`src/rtl/road_sensor_if.sv`:
```
// Bundle of the road segment's arrival/light inputs and occupancy/sensor outputs.
// Count width follows CAPACITY so it matches the sensor block it connects to.
interface road_sensor_if #(
    parameter int unsigned CAPACITY = 15
);
    localparam int unsigned CW = $clog2(CAPACITY + 1);

    logic          arrive;
    logic [1:0]    light;
    logic [2:0]    S;
    logic [CW-1:0] count;
    logic          depart;
    logic          reject;

    modport master (
        output arrive,
        output light,
        input  S,
        input  count,
        input  depart,
        input  reject
    );

    modport slave (
        input  arrive,
        input  light,
        output S,
        output count,
        output depart,
        output reject
    );
endinterface

```
`src/rtl/road_sensor.sv`:
```
// Road segment occupancy tracker with timed departures and a thermometer-coded crowding sensor.
// Define ROAD_SENSOR_DEBOUNCE_EN to debounce the sensor output through an IDLE/PEND FSM.
module road_sensor #(
    parameter int unsigned CAPACITY        = 15,
    parameter int unsigned MORE_TH         = 6,
    parameter int unsigned FULL_TH         = 12,
    parameter int unsigned DEPART_INTERVAL = 2,
    parameter int unsigned DEBOUNCE_CYCLES = 3
) (
    input logic          clock,
    input logic          clear,
    road_sensor_if.slave bus
);
    localparam int unsigned CW = $clog2(CAPACITY + 1);
    localparam int unsigned TW = (DEPART_INTERVAL > 1) ? $clog2(DEPART_INTERVAL) : 1;
    localparam logic [CW-1:0] CAP = CW'(CAPACITY);
    localparam logic [TW-1:0] TIMER_LAST = TW'(DEPART_INTERVAL - 1);

    logic [CW-1:0] count_q;
    logic [TW-1:0] timer_q;
    logic          depart_q;
    logic          reject_q;
    logic [2:0]    s_q;
    logic [2:0]    raw;
    logic          active;
    logic          depart_now;

    always_comb begin
        active     = (bus.light == 2'd2) && (count_q != '0);
        depart_now = active && (timer_q == TIMER_LAST);
    end

    always_comb begin
        raw = 3'b000;
        if (count_q == '0) begin
            raw = 3'b000;
        end else if (32'(count_q) < MORE_TH) begin
            raw = 3'b001;
        end else if (32'(count_q) < FULL_TH) begin
            raw = 3'b011;
        end else begin
            raw = 3'b111;
        end
    end

    // A departure frees the slot an arrival on the same edge would take, so count holds.
    always_ff @(posedge clock or posedge clear) begin
        if (clear) begin
            count_q  <= '0;
            timer_q  <= '0;
            depart_q <= 1'b0;
            reject_q <= 1'b0;
        end else begin
            depart_q <= depart_now;
            reject_q <= bus.arrive && (count_q == CAP) && !depart_now;
            timer_q  <= (active && !depart_now) ? timer_q + TW'(1) : '0;
            if (bus.arrive && !depart_now && (count_q != CAP)) begin
                count_q <= count_q + CW'(1);
            end else if (!bus.arrive && depart_now) begin
                count_q <= count_q - CW'(1);
            end
        end
    end

`ifdef ROAD_SENSOR_DEBOUNCE_EN
    localparam int unsigned SW = $clog2(DEBOUNCE_CYCLES + 1);

    typedef enum logic {IDLE, PEND} state_t;

    state_t        state_q;
    logic [2:0]    cand_q;
    logic [SW-1:0] stab_q;

    always_ff @(posedge clock or posedge clear) begin
        if (clear) begin
            state_q <= IDLE;
            cand_q  <= 3'b000;
            stab_q  <= '0;
            s_q     <= 3'b000;
        end else begin
            unique case (state_q)
                IDLE: begin
                    if (raw != s_q) begin
                        if (DEBOUNCE_CYCLES <= 1) begin
                            s_q <= raw;
                        end else begin
                            state_q <= PEND;
                            cand_q  <= raw;
                            stab_q  <= SW'(1);
                        end
                    end
                end
                PEND: begin
                    if (raw == s_q) begin
                        state_q <= IDLE;
                        stab_q  <= '0;
                    end else if (raw == cand_q) begin
                        if (32'(stab_q) + 1 >= DEBOUNCE_CYCLES) begin
                            s_q     <= cand_q;
                            state_q <= IDLE;
                            stab_q  <= '0;
                        end else begin
                            stab_q <= stab_q + SW'(1);
                        end
                    end else begin
                        cand_q <= raw;
                        stab_q <= SW'(1);
                    end
                end
                default: state_q <= IDLE;
            endcase
        end
    end
`else
    always_ff @(posedge clock or posedge clear) begin
        if (clear) begin
            s_q <= 3'b000;
        end else begin
            s_q <= raw;
        end
    end
`endif

    assign bus.S      = s_q;
    assign bus.count  = count_q;
    assign bus.depart = depart_q;
    assign bus.reject = reject_q;
endmodule
```
`src/flat_wrapper.sv`:
```
// flat-port wrapper written by rule: the top's interface ports become plain ports
module road_sensor_flat 
#(
    parameter int unsigned CAPACITY        = 15,
    parameter int unsigned MORE_TH         = 6,
    parameter int unsigned FULL_TH         = 12,
    parameter int unsigned DEPART_INTERVAL = 2,
    parameter int unsigned DEBOUNCE_CYCLES = 3
)
  (clock, clear, bus_arrive, bus_light, bus_S, bus_count, bus_depart, bus_reject);
  road_sensor_if #(.CAPACITY(CAPACITY)) bus_i ();
  input logic clock;
  input logic clear;
  input wire logic [$bits(bus_i.arrive)-1:0] bus_arrive;
  input wire logic [$bits(bus_i.light)-1:0] bus_light;
  output wire logic [$bits(bus_i.S)-1:0] bus_S;
  output wire logic [$bits(bus_i.count)-1:0] bus_count;
  output wire logic [$bits(bus_i.depart)-1:0] bus_depart;
  output wire logic [$bits(bus_i.reject)-1:0] bus_reject;
  assign bus_i.arrive = bus_arrive;
  assign bus_i.light = bus_light;
  assign bus_S = bus_i.S;
  assign bus_count = bus_i.count;
  assign bus_depart = bus_i.depart;
  assign bus_reject = bus_i.reject;
  road_sensor #(.CAPACITY(CAPACITY), .MORE_TH(MORE_TH), .FULL_TH(FULL_TH), .DEPART_INTERVAL(DEPART_INTERVAL), .DEBOUNCE_CYCLES(DEBOUNCE_CYCLES)) u_core (.clock(clock), .clear(clear), .bus(bus_i));
endmodule
```
`config.mk`:
```
export PLATFORM = asap7
export DESIGN_NAME = road_sensor_flat
export DESIGN_NICKNAME = d
export VERILOG_FILES = /design/src/rtl/road_sensor_if.sv /design/src/rtl/road_sensor.sv /design/src/flat_wrapper.sv
export SDC_FILE = /design/constraint.sdc
export NUM_CORES = 1
export LEC_CHECK = 0
export ABC_AREA = 1
export CORE_MARGIN = 1
export CORE_UTILIZATION = 44
export CORNER = TC
export CTS_BUF_LIST = BUFx16f_ASAP7_75t_R
export DETAILED_ROUTE_END_ITERATION = 8
export DONT_BUFFER_PORTS = 1
export PLACE_DENSITY = 0.63
export SETUP_SLACK_MARGIN = 5.0
export SLEW_MARGIN = 40
export SYNTH_ARGS = -nofsm -noshare
export SYNTH_HDL_FRONTEND = slang
export SYNTH_SLANG_ARGS = --single-unit
```
`constraint.sdc`:
```
# times in ps, capacitances in fF
create_clock -name clock -period 380 [get_ports clock]
set_input_delay 76 -clock clock [delete_from_list [all_inputs] [get_ports clock]]
set_output_delay 76 -clock clock [all_outputs]
set_load 0.5 [all_outputs]
```
`asap7_excerpts/config.mk`:
```
# Some lines of asap7/config.mk
# A value set with ?= is a default, which the design's own settings replace.
export DONT_USE_CELLS          = *x1p*_ASAP7* *xp*_ASAP7*
export DONT_USE_CELLS          += SDF* ICG*
export IO_PLACER_H             ?= M4
export IO_PLACER_V             ?= M5
export PLACE_DENSITY ?= 0.60
export MIN_ROUTING_LAYER       ?= M2
export MIN_CLK_ROUTING_LAYER   ?= M4
export MAX_ROUTING_LAYER       ?= M7
```
`asap7_excerpts/tech.lef`:
```
# Some lines of asap7/lef/asap7_tech_1x_201209.lef
LAYER M1
  TYPE ROUTING ;
  DIRECTION VERTICAL ;
  PITCH 0.036 ;
  WIDTH 0.018 ;
END M1
LAYER M2
  TYPE ROUTING ;
  DIRECTION HORIZONTAL ;
  WIDTH 0.018 ;
  PITCH 0.045 0.036 ;
END M2
LAYER M3
  TYPE ROUTING ;
  DIRECTION VERTICAL ;
  PITCH 0.036 ;
  WIDTH 0.018 ;
END M3
LAYER M4
  TYPE ROUTING ;
  DIRECTION HORIZONTAL ;
  PITCH 0.048 ;
  WIDTH 0.024 ;
END M4
LAYER M5
  TYPE ROUTING ;
  DIRECTION VERTICAL ;
  PITCH 0.048 ;
  WIDTH 0.024 ;
END M5
LAYER M6
  TYPE ROUTING ;
  DIRECTION HORIZONTAL ;
  PITCH 0.064 ;
  WIDTH 0.032 ;
END M6
LAYER M7
  TYPE ROUTING ;
  DIRECTION VERTICAL ;
  PITCH 0.064 ;
  WIDTH 0.032 ;
  TYPE ROUTING ;
  DIRECTION VERTICAL ;
END M7
# Some lines of asap7/lef/asap7sc7p5t_28_R_1x_220121a.lef
SITE asap7sc7p5t
  CLASS CORE ;
  SIZE 0.054 BY 0.270 ;
END asap7sc7p5t
```
`asap7_excerpts/setRC.tcl`:
```
# Some lines of asap7/setRC.tcl
# Resistance in kohm and capacitance in fF, per um of wire. Final timing uses extracted values instead.
set_layer_rc -layer M2 -resistance 4.62311E-02 -capacitance 1.84542E-01
set_layer_rc -layer M3 -resistance 3.63251E-02 -capacitance 1.53955E-01
set_layer_rc -layer M4 -resistance 2.03083E-02 -capacitance 1.89434E-01
set_layer_rc -layer M5 -resistance 1.93005E-02 -capacitance 1.71593E-01
set_layer_rc -layer M6 -resistance 1.18619E-02 -capacitance 1.76146E-01
set_layer_rc -layer M7 -resistance 1.25311E-02 -capacitance 1.47030E-01
set_wire_rc -signal -resistance 3.23151E-02 -capacitance 1.73323E-01
set_wire_rc -clock -resistance 5.13971E-02 -capacitance 1.44549E-01
```
`asap7_excerpts/cells.lib`:
```
/* An excerpt, not the whole library; the values are those that the flow read. It holds, for a
   selection of cell families, the type with the most total area after synthesis (run 1). It also
   covers part of the worst setup path after synthesis (run 1). Some of that path's arcs have their
   delay table, in full. Where several tables fit an arc's edges, the slowest sets its delay; tables
   that set no delay on this path are left out. Further tables are examples, with their first few
   index points only. All files have the units and conditions of the first. Other cells, attributes
   and tables are omitted. */
/* asap7/lib/NLDM/asap7sc7p5t_INVBUF_RVT_TT_nldm_220122.lib.gz */
library (asap7sc7p5t_INVBUF_RVT_TT_nldm_211120) {
  delay_model : table_lookup;
  capacitive_load_unit (1,ff);
  leakage_power_unit : "1pW";
  time_unit : "1ps";
  voltage_unit : "1V";
  input_threshold_pct_fall : 50;
  input_threshold_pct_rise : 50;
  nom_temperature : 25;
  nom_voltage : 0.7;
  output_threshold_pct_fall : 50;
  output_threshold_pct_rise : 50;
  slew_lower_threshold_pct_fall : 10;
  slew_lower_threshold_pct_rise : 10;
  slew_upper_threshold_pct_fall : 90;
  slew_upper_threshold_pct_rise : 90;
  operating_conditions (PVT_0P7V_25C) {
    process : 1;
    temperature : 25;
    voltage : 0.7;
  }
  cell (INVx1_ASAP7_75t_R) {
    area : 0.04374;
    leakage_power () {
      value : 51.1588;
    }
    pin (Y) {
      direction : output;
      function : "!A";
    }
    pin (A) {
      direction : input;
      capacitance : 0.619928;
    }
  }
}
/* asap7/lib/NLDM/asap7sc7p5t_SEQ_RVT_TT_nldm_220123.lib */
library (asap7sc7p5t_SEQ_RVT_TT_nldm_220123) {
  lu_table_template (delay_template_7x7) {
    variable_1 : input_net_transition;
    variable_2 : total_output_net_capacitance;
  }
  power_lut_template (passive_power_template_7x1) {
    variable_1 : input_transition_time;
  }
  cell (DFFASRHQNx1_ASAP7_75t_R) {
    area : 0.37908;
    leakage_power () {
      value : 288.555;
    }
    pin (QN) {
      direction : output;
      function : "IQN";
      timing () {
        related_pin : "CLK";
        timing_sense : non_unate;
        timing_type : rising_edge;
        cell_fall (delay_template_7x7) {
          index_1 ("5, 10, 20, 40, 80, 160, 320");
          index_2 ("0.72, 1.44, 2.88, 5.76, 11.52, 23.04, 46.08");
          values ( \
            "52.3163, 58.133, 67.2161, 80.6453, 102.26, 141.037, 216.121", \
            "54.0278, 59.8579, 68.9454, 82.3745, 103.994, 142.767, 217.848", \
            "57.3852, 63.2169, 72.3062, 85.7377, 107.359, 146.133, 221.215", \
            "63.0432, 68.8819, 77.9739, 91.4094, 113.046, 151.79, 226.828", \
            "71.2421, 77.1001, 86.1947, 99.6339, 121.274, 160.028, 235.072", \
            "82.509, 88.3227, 97.4044, 110.844, 132.466, 171.227, 246.26", \
            "97.6352, 103.419, 112.47, 125.896, 147.549, 186.348, 261.403" \
          );
        }
      }
    }
    pin (CLK) {
      direction : input;
      capacitance : 0.462899;
      internal_power () {
        when : "(!D * !RESETN * !SETN * !QN)";
        rise_power (passive_power_template_7x1) {
          index_1 ("5, 10");
          values ( \
            "0.267014, 0.264108" \
          );
        }
      }
    }
    pin (D) {
      direction : input;
      capacitance : 0.561679;
    }
    pin (RESETN) {
      direction : input;
      capacitance : 0.73979;
    }
    pin (SETN) {
      direction : input;
      capacitance : 1.07945;
    }
    ff (IQN,IQNN) {
      clear : "!SETN";
      clocked_on : "CLK";
      next_state : "!D";
      preset : "!RESETN";
    }
  }
}
/* asap7/lib/NLDM/asap7sc7p5t_SIMPLE_RVT_TT_nldm_211120.lib.gz */
library (asap7sc7p5t_SIMPLE_RVT_TT_nldm_211120) {
  lu_table_template (delay_template_7x7_x1) {
    variable_1 : input_net_transition;
    variable_2 : total_output_net_capacitance;
  }
  power_lut_template (power_template_7x7_x1) {
    variable_1 : input_transition_time;
    variable_2 : total_output_net_capacitance;
  }
  cell (NAND2x1_ASAP7_75t_R) {
    area : 0.08748;
    leakage_power () {
      value : 91.2355;
    }
    pin (Y) {
      direction : output;
      function : "(!A) + (!B)";
      internal_power () {
        related_pin : "B";
        rise_power (power_template_7x7_x1) {
          index_1 ("5, 10");
          index_2 ("0.72, 1.44, 2.88");
          values ( \
            "0.193895, 0.201608, 0.207855", \
            "0.186267, 0.19231, 0.1993" \
          );
        }
      }
    }
    pin (A) {
      direction : input;
      capacitance : 0.990183;
    }
    pin (B) {
      direction : input;
      capacitance : 0.990331;
    }
  }
  cell (XOR2x2_ASAP7_75t_R) {
    area : 0.16038;
    pin (Y) {
      direction : output;
      function : "(A * !B) + (!A * B)";
      timing () {
        related_pin : "A";
        timing_sense : negative_unate;
        timing_type : combinational;
        when : "B";
        cell_rise (delay_template_7x7_x1) {
          index_1 ("5, 10, 20, 40, 80, 160, 320");
          index_2 ("1.44, 2.88, 5.76, 11.52, 23.04, 46.08, 92.16");
          values ( \
            "32.1664, 35.9781, 42.4961, 54.3811, 77.389, 123.055, 214.219", \
            "33.7981, 37.603, 44.1245, 56.008, 79.0165, 124.686, 215.851", \
            "37.0541, 40.8184, 47.3287, 59.2474, 82.2672, 127.932, 219.091", \
            "42.2355, 46.0374, 52.5525, 64.4496, 87.4534, 133.127, 224.293", \
            "49.7168, 53.4988, 60.0022, 71.8853, 94.9062, 140.581, 231.742", \
            "60.4818, 64.2792, 70.7983, 82.6947, 105.759, 151.316, 242.581", \
            "75.8531, 79.6903, 86.2592, 98.2232, 121.258, 166.924, 257.978" \
          );
        }
      }
    }
    pin (A) {
      direction : input;
      capacitance : 0.920837;
    }
    pin (B) {
      direction : input;
      capacitance : 0.972031;
    }
  }
}
```
# [Word level (Yosys, flattened, before mapping)]
# Index checks and enable logic that the tools add are counted.
[totals] register_bits=10 out_inout_bits=9 wordCells=32
[classes] addsub=3 order_cmp=2 eq_ne=3 mux=6 reduce_logical=13
[op_table] operator="two-way mux 3 bit" n=3
[op_table] operator="logical AND 1 bit" n=8
[op_table] operator="two-way mux 4 bit" n=2
[op_table] operator="adder 4 x 1 -> 4 bit, second input constant" n=1
[op_table] operator="equality test 4 bit, second input constant" n=1
[op_table] operator="zero test 4 bit" n=1
[op_table] operator="< comparator 4 x 3 -> 1 bit, second input constant" n=1
[op_table] operator="< comparator 4 bit, second input constant" n=1
[op_table] operator="!= test 4 bit, second input constant" n=1
[op_table] operator="nonzero test 4 bit" n=1
[op_table] operator="subtractor 4 x 1 -> 4 bit, second input constant" n=1
[op_table] operator="equality test 2 bit, second input constant" n=1
[op_table] operator="zero test 1 bit" n=2
[op_table] operator="nonzero test 2 bit" n=1
[op_table] operator="adder 1 bit, second input constant" n=1
[op_table] operator="two-way mux 1 bit" n=1

# [Depth between registers and ports, before layout]
# Gate-level depths: netlist (run 1).
[logic_depth] word_depth=7 mapped_depth=10 depth_no_buf=10

# [Worst setup path after synthesis (run 1)]
# Ideal clock, no wire load.
[synth_timing] path_type="register -> register" from="reg u_core.count_q[1] (netlist: u_core.bus.count[1])" to="reg u_core.count_q[2] (netlist: u_core.bus.count[2])" t_arrival_ps=284.2 t_required_ps=361.0 path_slack_ps=76.8 path_stages_with_launch=10 path_buffers=0 period_less_slack_ps=303.2 path_cell_list="DFFASRHQNx1 -> AND2x2 -> AOI21x1 -> AOI21x1 -> NAND2x2 -> INVx1 -> FAx1 -> AO21x1 -> NAND2x1 -> XOR2x2"
[synth_via] elab_chain_len=7
[synth_rtl] item="start: declaration" line="road_sensor.sv:19" source="logic [CW-1:0] count_q;"
[synth_rtl] item="start signal: assignment" line="road_sensor.sv:58" source="count_q <= count_q + CW'(1);"
[synth_rtl] item="start signal: assignment" line="road_sensor.sv:60" source="count_q <= count_q - CW'(1);"
[synth_rtl] item="parallel branches: the longest is 7 deep, another holds subtractor 4 x 1 -> 4 bit"
# Several ways; the timed one is not identified. The select of a mux whose other input is x is not followed.
# A chain may end at the register's enable or synchronous reset.

# [Worst setup path in the final report (run 1)]
[layout_timing] from="reg u_core.count_q[3] (netlist: u_core.bus.count[3])" to="reg u_core.count_q[2] (netlist: u_core.bus.count[2])"
[layout_via] elab_chain_len=7
[layout_rtl] item="nonzero test 4 bit" line="road_sensor.sv:29" source="active = (bus.light == 2'd2) && (count_q != '0);"
[layout_rtl] item="logical AND 1 bit" line="road_sensor.sv:29"
[layout_rtl] item="logical AND 1 bit" line="road_sensor.sv:30" source="depart_now = active && (timer_q == TIMER_LAST);"
[layout_rtl] item="zero test 1 bit" line="road_sensor.sv:57" source="if (bus.arrive && !depart_now && (count_q != CAP)) begin"
[layout_rtl] item="logical AND 1 bit (2 in series)" line="road_sensor.sv:57"
[layout_rtl] item="two-way mux 4 bit / nonzero test 2 bit (equally long branches)"
# Several ways; a longest one is shown, not always the timed one.

# [The excerpt's cells in the synthesized netlist (run 1)]
[synth_cells_by_type] lib_cell="DFFASRHQNx1" n=10 area_um2=3.791
[synth_cells_by_type] lib_cell="NAND2x1" n=8 area_um2=0.700
[synth_cells_by_type] lib_cell="INVx1" n=15 area_um2=0.656
[synth_cells_by_type] lib_cell="XOR2x2" n=2 area_um2=0.321
[synth_cells_by_type] lib_cell="types not in the excerpt (16)" n=30 area_um2=3.208
[synth_cells_by_type] lib_cell="all cells" n=65 area_um2=8.675

# [Cell delays on the worst setup path before layout (run 1)]
# Ideal clock, no wire load.
[synth_launch] path_type="register -> register" launch_clk_at_ps=0.0
[synth_arcs] lib_cell="DFFASRHQNx1" arc="CLK->QN" edge_in_out="rise->fall" input_transition_ps=0.0 load_fF=5.61 cell_delay_ps=78.2 t_out_ps=78.2
[synth_arcs] lib_cell="AND2x2" arc="A->Y" edge_in_out="fall->fall" input_transition_ps=55.5 load_fF=2.07 cell_delay_ps=37.4 t_out_ps=115.6
[synth_arcs] lib_cell="AOI21x1" arc="A1->Y" edge_in_out="fall->rise" input_transition_ps=13.5 load_fF=0.96 cell_delay_ps=12.8 t_out_ps=128.4
[synth_arcs] lib_cell="AOI21x1" arc="A2->Y" edge_in_out="rise->fall" input_transition_ps=16.5 load_fF=4.13 cell_delay_ps=20.4 t_out_ps=148.8
[synth_arcs] lib_cell="NAND2x2" arc="B->Y" edge_in_out="fall->rise" input_transition_ps=33.8 load_fF=3.85 cell_delay_ps=23.2 t_out_ps=172.0
[synth_arcs] lib_cell="INVx1" arc="A->Y" edge_in_out="rise->fall" input_transition_ps=26.5 load_fF=1.49 cell_delay_ps=15.0 t_out_ps=187.1
[synth_arcs] lib_cell="FAx1" arc="CI->CON" edge_in_out="fall->rise" input_transition_ps=16.4 load_fF=1.55 cell_delay_ps=28.8 t_out_ps=215.8
[synth_arcs] lib_cell="AO21x1" arc="B->Y" edge_in_out="rise->rise" input_transition_ps=54.3 load_fF=0.99 cell_delay_ps=25.8 t_out_ps=241.7
[synth_arcs] lib_cell="NAND2x1" arc="A->Y" edge_in_out="rise->fall" input_transition_ps=13.3 load_fF=0.92 cell_delay_ps=10.1 t_out_ps=251.7
[synth_arcs] lib_cell="XOR2x2" arc="A->Y" edge_in_out="fall->rise" input_transition_ps=13.2 load_fF=0.56 cell_delay_ps=32.5 t_out_ps=284.2
[synth_capture] t_arrival_ps=284.2 t_required_ps=361.0 path_slack_ps=76.8

==> metrics.txt, run 1 <==
initial core utilization=0.459; Worst EP arrival=342 ps; initial DRC count=8; CP Capture Type=flop; Max Buffers Root-to-Sink=2; Required @ worst endpoint=397 ps; Fmax=3090 MHz; Max Cap Violations=0; Filler Cell Count=101; Unique masters post-synth=20; crit share post-route=0.853; CTS tree=built; Final min period=324 ps; chip height=6.44 um; CTS Root Cell=BUFx16f; Hold Path Class=primary input to asynchronous set/reset pin; Lkg Pwr=6.66 nW; most frequent cells in the layout=INVx1, DFFASRHQNx1, TIEHIx1; RR Endpoint=u_core.bus.count[2]$_DFFE_PP0P_; GP Congestion=0.480; I/O pins=14; die area=41.5 um^2; worst r2r src=u_core.bus.count[3]$_DFFE_PP0P_; r2r setup slk=56 ps; dpl hpwl=110 um; die width=6.44 um; Remaining DRCs=0; VDD IR-drop max=4600 uV; power per cell area=18,000 mW/mm^2; site row count=16; share of the yosys chip area belonging to registers=0.437; commonest non-fill, non-tap cell in the layout=INVx1; Util after Layout=0.583; crit-path max FO=4; count of final hold-check violations=0; Final TNS setup=0 ps; Tightest Pin Transition=81.2 ps; Post-CTS Setup Bufs=0; Crit Path Class=flop to flop; mapped cell area=8.68 um^2; PostCTS Resize Cnt=0; final setup skew=1.25 ps; final WL=129 um; Placeable Area=18.9 um^2; Synth async-reset ratio=1.00; TritonRoute pass-1 iters=2; Synth Instances=65; RSZ-0062 raised after global routing=false; Vias=492; placed cells=106; Slew Viols, Final=0; Post-CTS Hold Buffers=0; Ys Warns=1; non-filler cells, final=110; routed length per instance=1.17 um; H-tree Lvls=1; Antenna diodes=0; total power=0.000198 W; Area Overhead vs Synth=27.1%; GR Overflow Total=0; placement-stage worst setup slack=57.4 ps; clock slew at reported path FFs=8 ps; Vias per Instance=4.47; vias in the first global route=534; status=complete, no violations; Post-DRT Antenna Nets=0; Final WS setup=55.9 ps; GR Util All Layers=0.0444; number of port buffers=0; CTS Buf Count=3; final net count=85; largest net degree at the start of global routing=11; Final setup viols=0; Synth Flop Type=DFFASRHQNx1; Sink Count=10; first-pass GRT wire length=220 um; proportion of layout cells with a drive suffix above 1=0.231; clock latency on the worst-skew pair=35 ps; Worst setup SP type=flop; Max transition margin=0.746; cell depth of the worst flop-to-flop path=10; flops & latches, synth=10; Avg Cell Area, Syn=0.133 um^2
worst max-delay path by stage:
stage	endpoint	cells after the start	startpoint	slack, ps
after floorplan	u_core.bus.count[2]$_DFFE_PP0P_	9	u_core.bus.count[1]$_DFFE_PP0P_	77
after global placement	u_core.bus.count[2]$_DFFE_PP0P_	10	u_core.bus.count[3]$_DFFE_PP0P_	60
after detailed placement	u_core.bus.count[2]$_DFFE_PP0P_	10	u_core.bus.count[3]$_DFFE_PP0P_	57
after CTS	u_core.bus.count[2]$_DFFE_PP0P_	10	u_core.bus.count[3]$_DFFE_PP0P_	55
after global routing	u_core.bus.count[2]$_DFFE_PP0P_	10	u_core.bus.count[0]$_DFFE_PP0P_	43
final	u_core.bus.count[2]$_DFFE_PP0P_	10	u_core.bus.count[3]$_DFFE_PP0P_	56
routing by layer:
layer | vias to the layer above | part of all wire | GRT usage | wire length [um]
M5 | 0 | 0.070 | 0.0321 | 9
M7 | - | 0 | 0 | 0
M4 | 11 | 0.10 | 0.0253 | 13
M3 | 24 | 0.49 | 0.0888 | 63
M1 | 201 | - | - | -
M2 | 256 | 0.33 | 0.0738 | 42
M6 | 0 | 0 | 0 | 0
logic make-up (layout without fill, tap and decap cells):
| logic type | count (synthesis) | after routing | share of synthesized area |
|---|---|---|---|
| flip-flops | 10 | 10 | 0.437 |
| AO/OA/AOI/OAI | 9 | 9 | 0.116 |
| XOR/XNOR | 2 | 2 | 0.0370 |
| other | 1 | 10 | 0.00504 |
| buffers and inverters | 20 | 24 | 0.109 |
| adder cells (fa/ha/maj) | 1 | 1 | 0.0235 |
| AND/OR/NAND/NOR | 22 | 22 | 0.272 |
worst max-delay path, cell delays in order, from the launching register on:
cell	delay [ps]
DFFASRHQNx1	78
NAND2x1	30
INVx2	14
AOI21x1	14
AOI21x1	22
NAND2x2	25
INVx1	16
FAx1	34
AO21x1	27
NAND2x1	11
XOR2x2	33
cell usage after synthesis, drive strengths merged (2+ instances only):
cell type,n,area [um^2]
INV,20,0.948
DFFASRHQN,10,3.79
NAND2,10,0.991
NOR2,6,0.583
AO21,3,0.277
OAI21,3,0.350
AND2,2,0.175
AND3,2,0.292
AOI21,2,0.233
XOR2,2,0.321
cell type report:
class | count | area, um^2 | share of cell area
well taps | 32 | 0.933 | 0.0847
clock buffers | 3 | 0.962 | 0.0873
inverters | 20 | 0.948 | 0.0860
multi-input cells | 34 | 3.89 | 0.353
flip-flops and latches | 10 | 3.79 | 0.344
tie cells | 10 | 0.437 | 0.0397
clock inverters | 1 | 0.0583 | 0.00529
registers in the layout (all words and copies together), names as in the netlist:
register and cells:
u_core.bus.count 4, u_core.bus.S 3, u_core.bus.reject 1, u_core.timer_q 1, u_core.bus.depart 1
metrics by stage:
step / area [um^2] / hold slack [ps]
after floorplan: 9.07 / 68.5
after global placement: 10.0 / 72.0
after detailed placement: 10.0 / 73.3
after CTS: 11.0 / 43.6
after global routing: 11.0 / 44.5
final: 11.0 / 42.1
power by group:
group / switching, W / internal [W]
Clock: 0.0000158 / 0.0000551
Sequential: 0.0000153 / 0.0000455
Combinational: 0.0000376 / 0.0000291
No activity file was read; power rests on OpenSTA's default activity.
==> run 2, diff against run 1 <==
Settings changed: CAP_MARGIN from default to 5.
Clock period 380 ps to 311 ps, I/O delays scaled along.
==> run 2 against run 1 <==
  * Fmax grew 10%
  * Clock power up 19%
  * Global-route usage is 0.28 points higher
==> metrics.txt, run 2 (synthesis results as in run 1) <==
site row count=16; Vias=530; vias in the first global route=549; Placeable Area=18.9 um^2; chip height=6.44 um; max reg flops=4; Max transition margin=0.741; Fmax=3390 MHz; crit share post-route=0.947; commonest non-fill, non-tap cell in the layout=INVx1; cell depth of the worst flop-to-flop path=10; PostCTS Resize Cnt=0; Remaining DRCs=0; Multi-input gate area=3.89 um^2; Switching Share=0.334; Final setup viols=0; final WL=134 um; Slew Viols, Final=0; Area Overhead vs Synth=32.4%; Tightest Pin Transition=83.0 ps; crit-path max FO=4; register area=3.79 um^2; total power=0.000255 W; largest net degree at the start of global routing=11; Max Cap Violations=0; Pint=0.000170 W; CTS Buf Count=3; TritonRoute pass-1 iters=2; final net count=91; count of final hold-check violations=0; GR Overflow Total=0; initial core utilization=0.459; CTS Root Cell=BUFx16f; Crit Path Class=flop to flop; first-pass GRT wire length=234 um; GP Congestion=0.482; VDD IR-drop max=5030 uV; I/O pins=14; clock share of power=0.329; Sink Count=10; number of port buffers=0; clock slew at reported path FFs=8 ps; final setup skew=1.19 ps; die area=41.5 um^2; Final min period=295 ps; CP Capture Type=flop; Post-DRT Antenna Nets=0; status=complete, no violations; Post-CTS Setup Bufs=0; combinational share of power=0.411; clock latency on the worst-skew pair=35 ps; RSZ-0062 raised after global routing=false; Worst EP arrival=312 ps; die width=6.44 um; most frequent cells in the layout=INVx1, DFFASRHQNx1, TIEHIx1; Max Buffers Root-to-Sink=2; initial DRC count=2; Lkg Pwr=7.26 nW; Worst setup SP type=flop; Reg power frac=0.259; Psw=0.0000854 W; Hold Path Class=primary input to asynchronous set/reset pin; Final TNS setup=0 ps; Antenna diodes=0; Hold Slack=29.4 ps; Post-CTS Hold Buffers=0; H-tree Lvls=1; CTS tree=built; Required @ worst endpoint=328 ps; routed length per instance=1.17 um; Filler Cell Count=115; GR Util All Layers=0.0472; dpl hpwl=113 um; Vias per Instance=4.61; proportion of layout cells with a drive suffix above 1=0.277; power per cell area=22,200 mW/mm^2
[run 2: changes by cell type in the layout (fill, tap and decap cells not counted)]
cell,change
BUFx3,+6
INVx2,-1
[run 2: power by group through the flow]
stage	combinational (W)	sequential, W	clock [W]
after floorplan	0.0000756	0.0000728	0
after global placement	0.000102	0.0000666	0
after detailed placement	0.000103	0.0000670	0
after CTS	0.000103	0.0000666	0.0000845
after global routing	0.000111	0.0000677	0.0000859
final	0.000105	0.0000662	0.0000841
[run 2: path summary, 6_finish.rpt]
check | from | slack [ps] | end
worst max-delay path | u_core.bus.count[0]$_DFFE_PP0P_ | 16 | u_core.bus.count[2]$_DFFE_PP0P_
max in group asynchronous | clear | 264 | u_core.bus.S[2]$_DFF_PP0_
min in group clock | bus_light[0] | 46 | u_core.bus.depart$_DFF_PP0_
worst min register to register | u_core.timer_q$_DFF_PP0_ | 73 | u_core.bus.depart$_DFF_PP0_
worst min-delay path | clear | 29 | u_core.bus.S[0]$_DFF_PP0_
worst max register to register | u_core.bus.count[0]$_DFFE_PP0P_ | 16 | u_core.bus.count[2]$_DFFE_PP0P_
[run 2: cell type report]
| type | count | area share |
|---|---|---|
| well taps | 32 | 0.0812 |
| clock buffers | 3 | 0.0838 |
| inverters | 20 | 0.0825 |
| tie cells | 10 | 0.0381 |
| flip-flops and latches | 10 | 0.330 |
| multi-input cells | 34 | 0.339 |
| repair buffers | 6 | 0.0457 |
[run 2: critical path, stage by stage (launching register included)]
cell,delay (ps)
DFFASRHQNx1,69
NAND2x1,25
INVx2,12
AOI21x1,16
AOI21x1,22
NAND2x2,17
INVx1,13
FAx1,30
AO21x1,27
NAND2x1,11
XOR2x2,33
[run 2: per-stage QoR]
step	area [um^2]	utilization	std cells	setup slack, ps
after floorplan	9.07	-	74	7.79
after global placement	10.4	0.552	111	15.9
after detailed placement	10.4	0.552	111	13.7
after CTS	11.4	0.603	114	12.9
after global routing	11.5	0.608	115	5.87
final	11.5	0.608	115	16.4
[run 2: layer usage]
metal | vias to the layer above | GRT usage | wire length (um)
M7 | - | 0 | 0
M6 | 0 | 0 | 0
M5 | 0 | 0.0424 | 13
M4 | 11 | 0.0192 | 9
M3 | 26 | 0.0873 | 64
M2 | 281 | 0.0866 | 46
M1 | 212 | - | -
==> run 3, diff against run 2 <==
Settings changed: ABC_AREA 1 to default, HOLD_SLACK_MARGIN from default to 8.0.
==> run 3 against run 2 <==
  * Fmax up 8.6%
  * Count of clock-buffer cells in the layout unchanged
  * Final area decreased by 15%
  * Non-clock buffer count is the same
  * Routed wire length decreased by 16%
  * Worst hold slack improved by 0.46 ps
  * Global-route usage decreased by 0.21 points
  * Largest cell class is now sequential cells
  * Setup slack better by 23 ps
==> metrics.txt, run 3 <==
dpl hpwl=95.9 um; most frequent cells in the layout=INVx1, DFFASRHQNx1, TIEHIx1; Required @ worst endpoint=325 ps; Filler Cell Count=86; share of the yosys chip area belonging to registers=0.519; commonest non-fill, non-tap cell in the layout=INVx1; VDD IR-drop max=4720 uV; Synth Flop Type=DFFASRHQNx1; initial DRC count=6; Post-CTS Hold Buffers=0; Tightest Pin Transition=83.5 ps; Unique masters post-synth=19; I/O pins=14; Hold Path Class=primary input to flop; Final setup viols=0; GR Overflow Total=0; Post-DRT Antenna Nets=0; Util after Layout=0.643; Placeable Area=15.1 um^2; DRT M2 WL=36 um; H-tree Lvls=1; count of final hold-check violations=0; Final min period=271 ps; final setup skew=1.16 ps; die width=6.07 um; Avg Cell Area, Syn=0.149 um^2; flops & latches, synth=10; GR Util All Layers=0.0451; r2r setup slk=40 ps; Sink Count=10; Post-Layout Inst Area=9.71 um^2; Multi-input gate area=2.57 um^2; vias in the first global route=457; max reg flops=4; power per cell area=20,200 mW/mm^2; RSZ-0062 raised after global routing=false; status=complete, no violations; largest net degree at the start of global routing=11; worst r2r src=u_core.bus.count[1]$_DFFE_PP0P_; CTS tree=built; Remaining DRCs=0; Worst EP arrival=285 ps; mapped cell area=7.31 um^2; non-filler cells, final=93; CTS Root Cell=BUFx16f; Worst setup SP type=flop; crit path launch=u_core.bus.count[1]$_DFFE_PP0P_; CTS Buf Count=3; Max transition margin=0.739; top cells by area, synth=DFFASRHQNx1, INVx1, NOR2x1; proportion of layout cells with a drive suffix above 1=0.231; cell depth of the worst flop-to-flop path=7; Crit Path Class=flop to flop; number of port buffers=0; Post-synth top cells=INVx1, DFFASRHQNx1, NOR2x1; GP Congestion=0.476; chip height=6.07 um; crit share post-route=0.872; cell taking the most area after synthesis=DFFASRHQNx1; end of the critical path=u_core.bus.count[2]$_DFFE_PP0P_; Vias=429; wire length on M4=10 um; Synth Instances=49; TritonRoute pass-1 iters=2; RR Endpoint=u_core.bus.count[2]$_DFFE_PP0P_; Area Overhead vs Synth=32.9%; first-pass GRT wire length=187 um; total power=0.000196 W; Vias per Instance=4.61; Post-CTS Setup Bufs=0; routed length per instance=1.20 um; share of the synthesized area in the top cell type=0.519; Ys Warns=1; die area=36.9 um^2; register area=3.79 um^2; final WL=112 um; Synth async-reset ratio=1.00; M3 wire len=53 um; Lkg Pwr=6.77 nW; PostCTS Resize Cnt=0; final net count=73; clock slew at reported path FFs=8 ps; Max Buffers Root-to-Sink=2; clock latency on the worst-skew pair=34 ps; Antenna diodes=0; Fmax=3690 MHz; Max Cap Violations=0; CP Capture Type=flop; Slew Viols, Final=0; initial core utilization=0.484; site row count=14; crit-path max FO=4; placed cells=90; count leader, synth=INVx1; Placed Area=8.75 um^2
## run 3: changes by cell type after synthesis, moves of 2 or more
cell and delta:
AOI21x1 -2, NAND2x2 -2, INVx2 -5, AND2x2 -2
AO21x1 -2, NAND2x1 -6, XNOR2x1 +2, BUFx6f +2
XOR2x2 -2
## run 3: layout make-up
class | instances | area share
Multi-Input combinational cell | 22 | 0.264
Clock buffer | 3 | 0.0991
Inverter | 14 | 0.0631
Tie cell | 10 | 0.0450
Sequential cell | 10 | 0.390
Tap cell | 28 | 0.0841
Timing Repair Buffer | 6 | 0.0541
## run 3: critical path: stages (launching register included)
cell,delay (ps)
DFFASRHQNx1,65
AND4x2,27
OR4x2,46
AND3x1,24
FAx1,30
NOR2x1,15
AO22x2,29
XNOR2x1,12
## run 3: worst min-delay path by stage
stage / from / end / slack, ps / cells past startpoint
floorplan: u_core.timer_q$_DFF_PP0_ / u_core.timer_q$_DFF_PP0_ / 60 / 1
global route: bus_light[1] / u_core.timer_q$_DFF_PP0_ / 29 / 1
CTS: bus_light[1] / u_core.timer_q$_DFF_PP0_ / 29 / 1
global placement: u_core.timer_q$_DFF_PP0_ / u_core.timer_q$_DFF_PP0_ / 62 / 1
finish: bus_light[1] / u_core.timer_q$_DFF_PP0_ / 30 / 1
detailed placement: u_core.timer_q$_DFF_PP0_ / u_core.timer_q$_DFF_PP0_ / 62 / 1
## run 3: logic make-up after synthesis
family	share of synthesized area
flip-flops	0.519
other	0.00599
AND/OR/NAND/NOR	0.190
XOR/XNOR	0.0479
adder cells (fa/ha/maj)	0.0279
AO/OA/AOI/OAI	0.0858
buffers and inverters	0.124
## run 3: per-stage QoR
stage | hold slack, ps | setup WS (ps) | TNS (ps)
floorplan | 59.7 | -5.12 | -5.12
global placement | 61.9 | 39.0 | 0
detailed placement | 62.2 | 36.6 | 0
CTS | 29.2 | 38.5 | 0
global route | 29.5 | 30.8 | 0
finish | 29.8 | 39.8 | 0
## run 3: routing by layer
layer  GRT usage  part of all wire
M2        0.0775              0.32
M3        0.0870              0.47
M4        0.0118             0.089
M5        0.0485             0.098
M6             0                 0
M7             0                 0
## run 3: report_power, final
part	switching, W	internal (W)	leakage [nW]	total [W]
combinational	0.0000316	0.0000281	3.45	0.0000597
clock	0.0000174	0.0000665	1.53	0.0000839
sequential	0.00000574	0.0000469	1.78	0.0000527
total	0.0000547	0.000141	6.77	0.000196
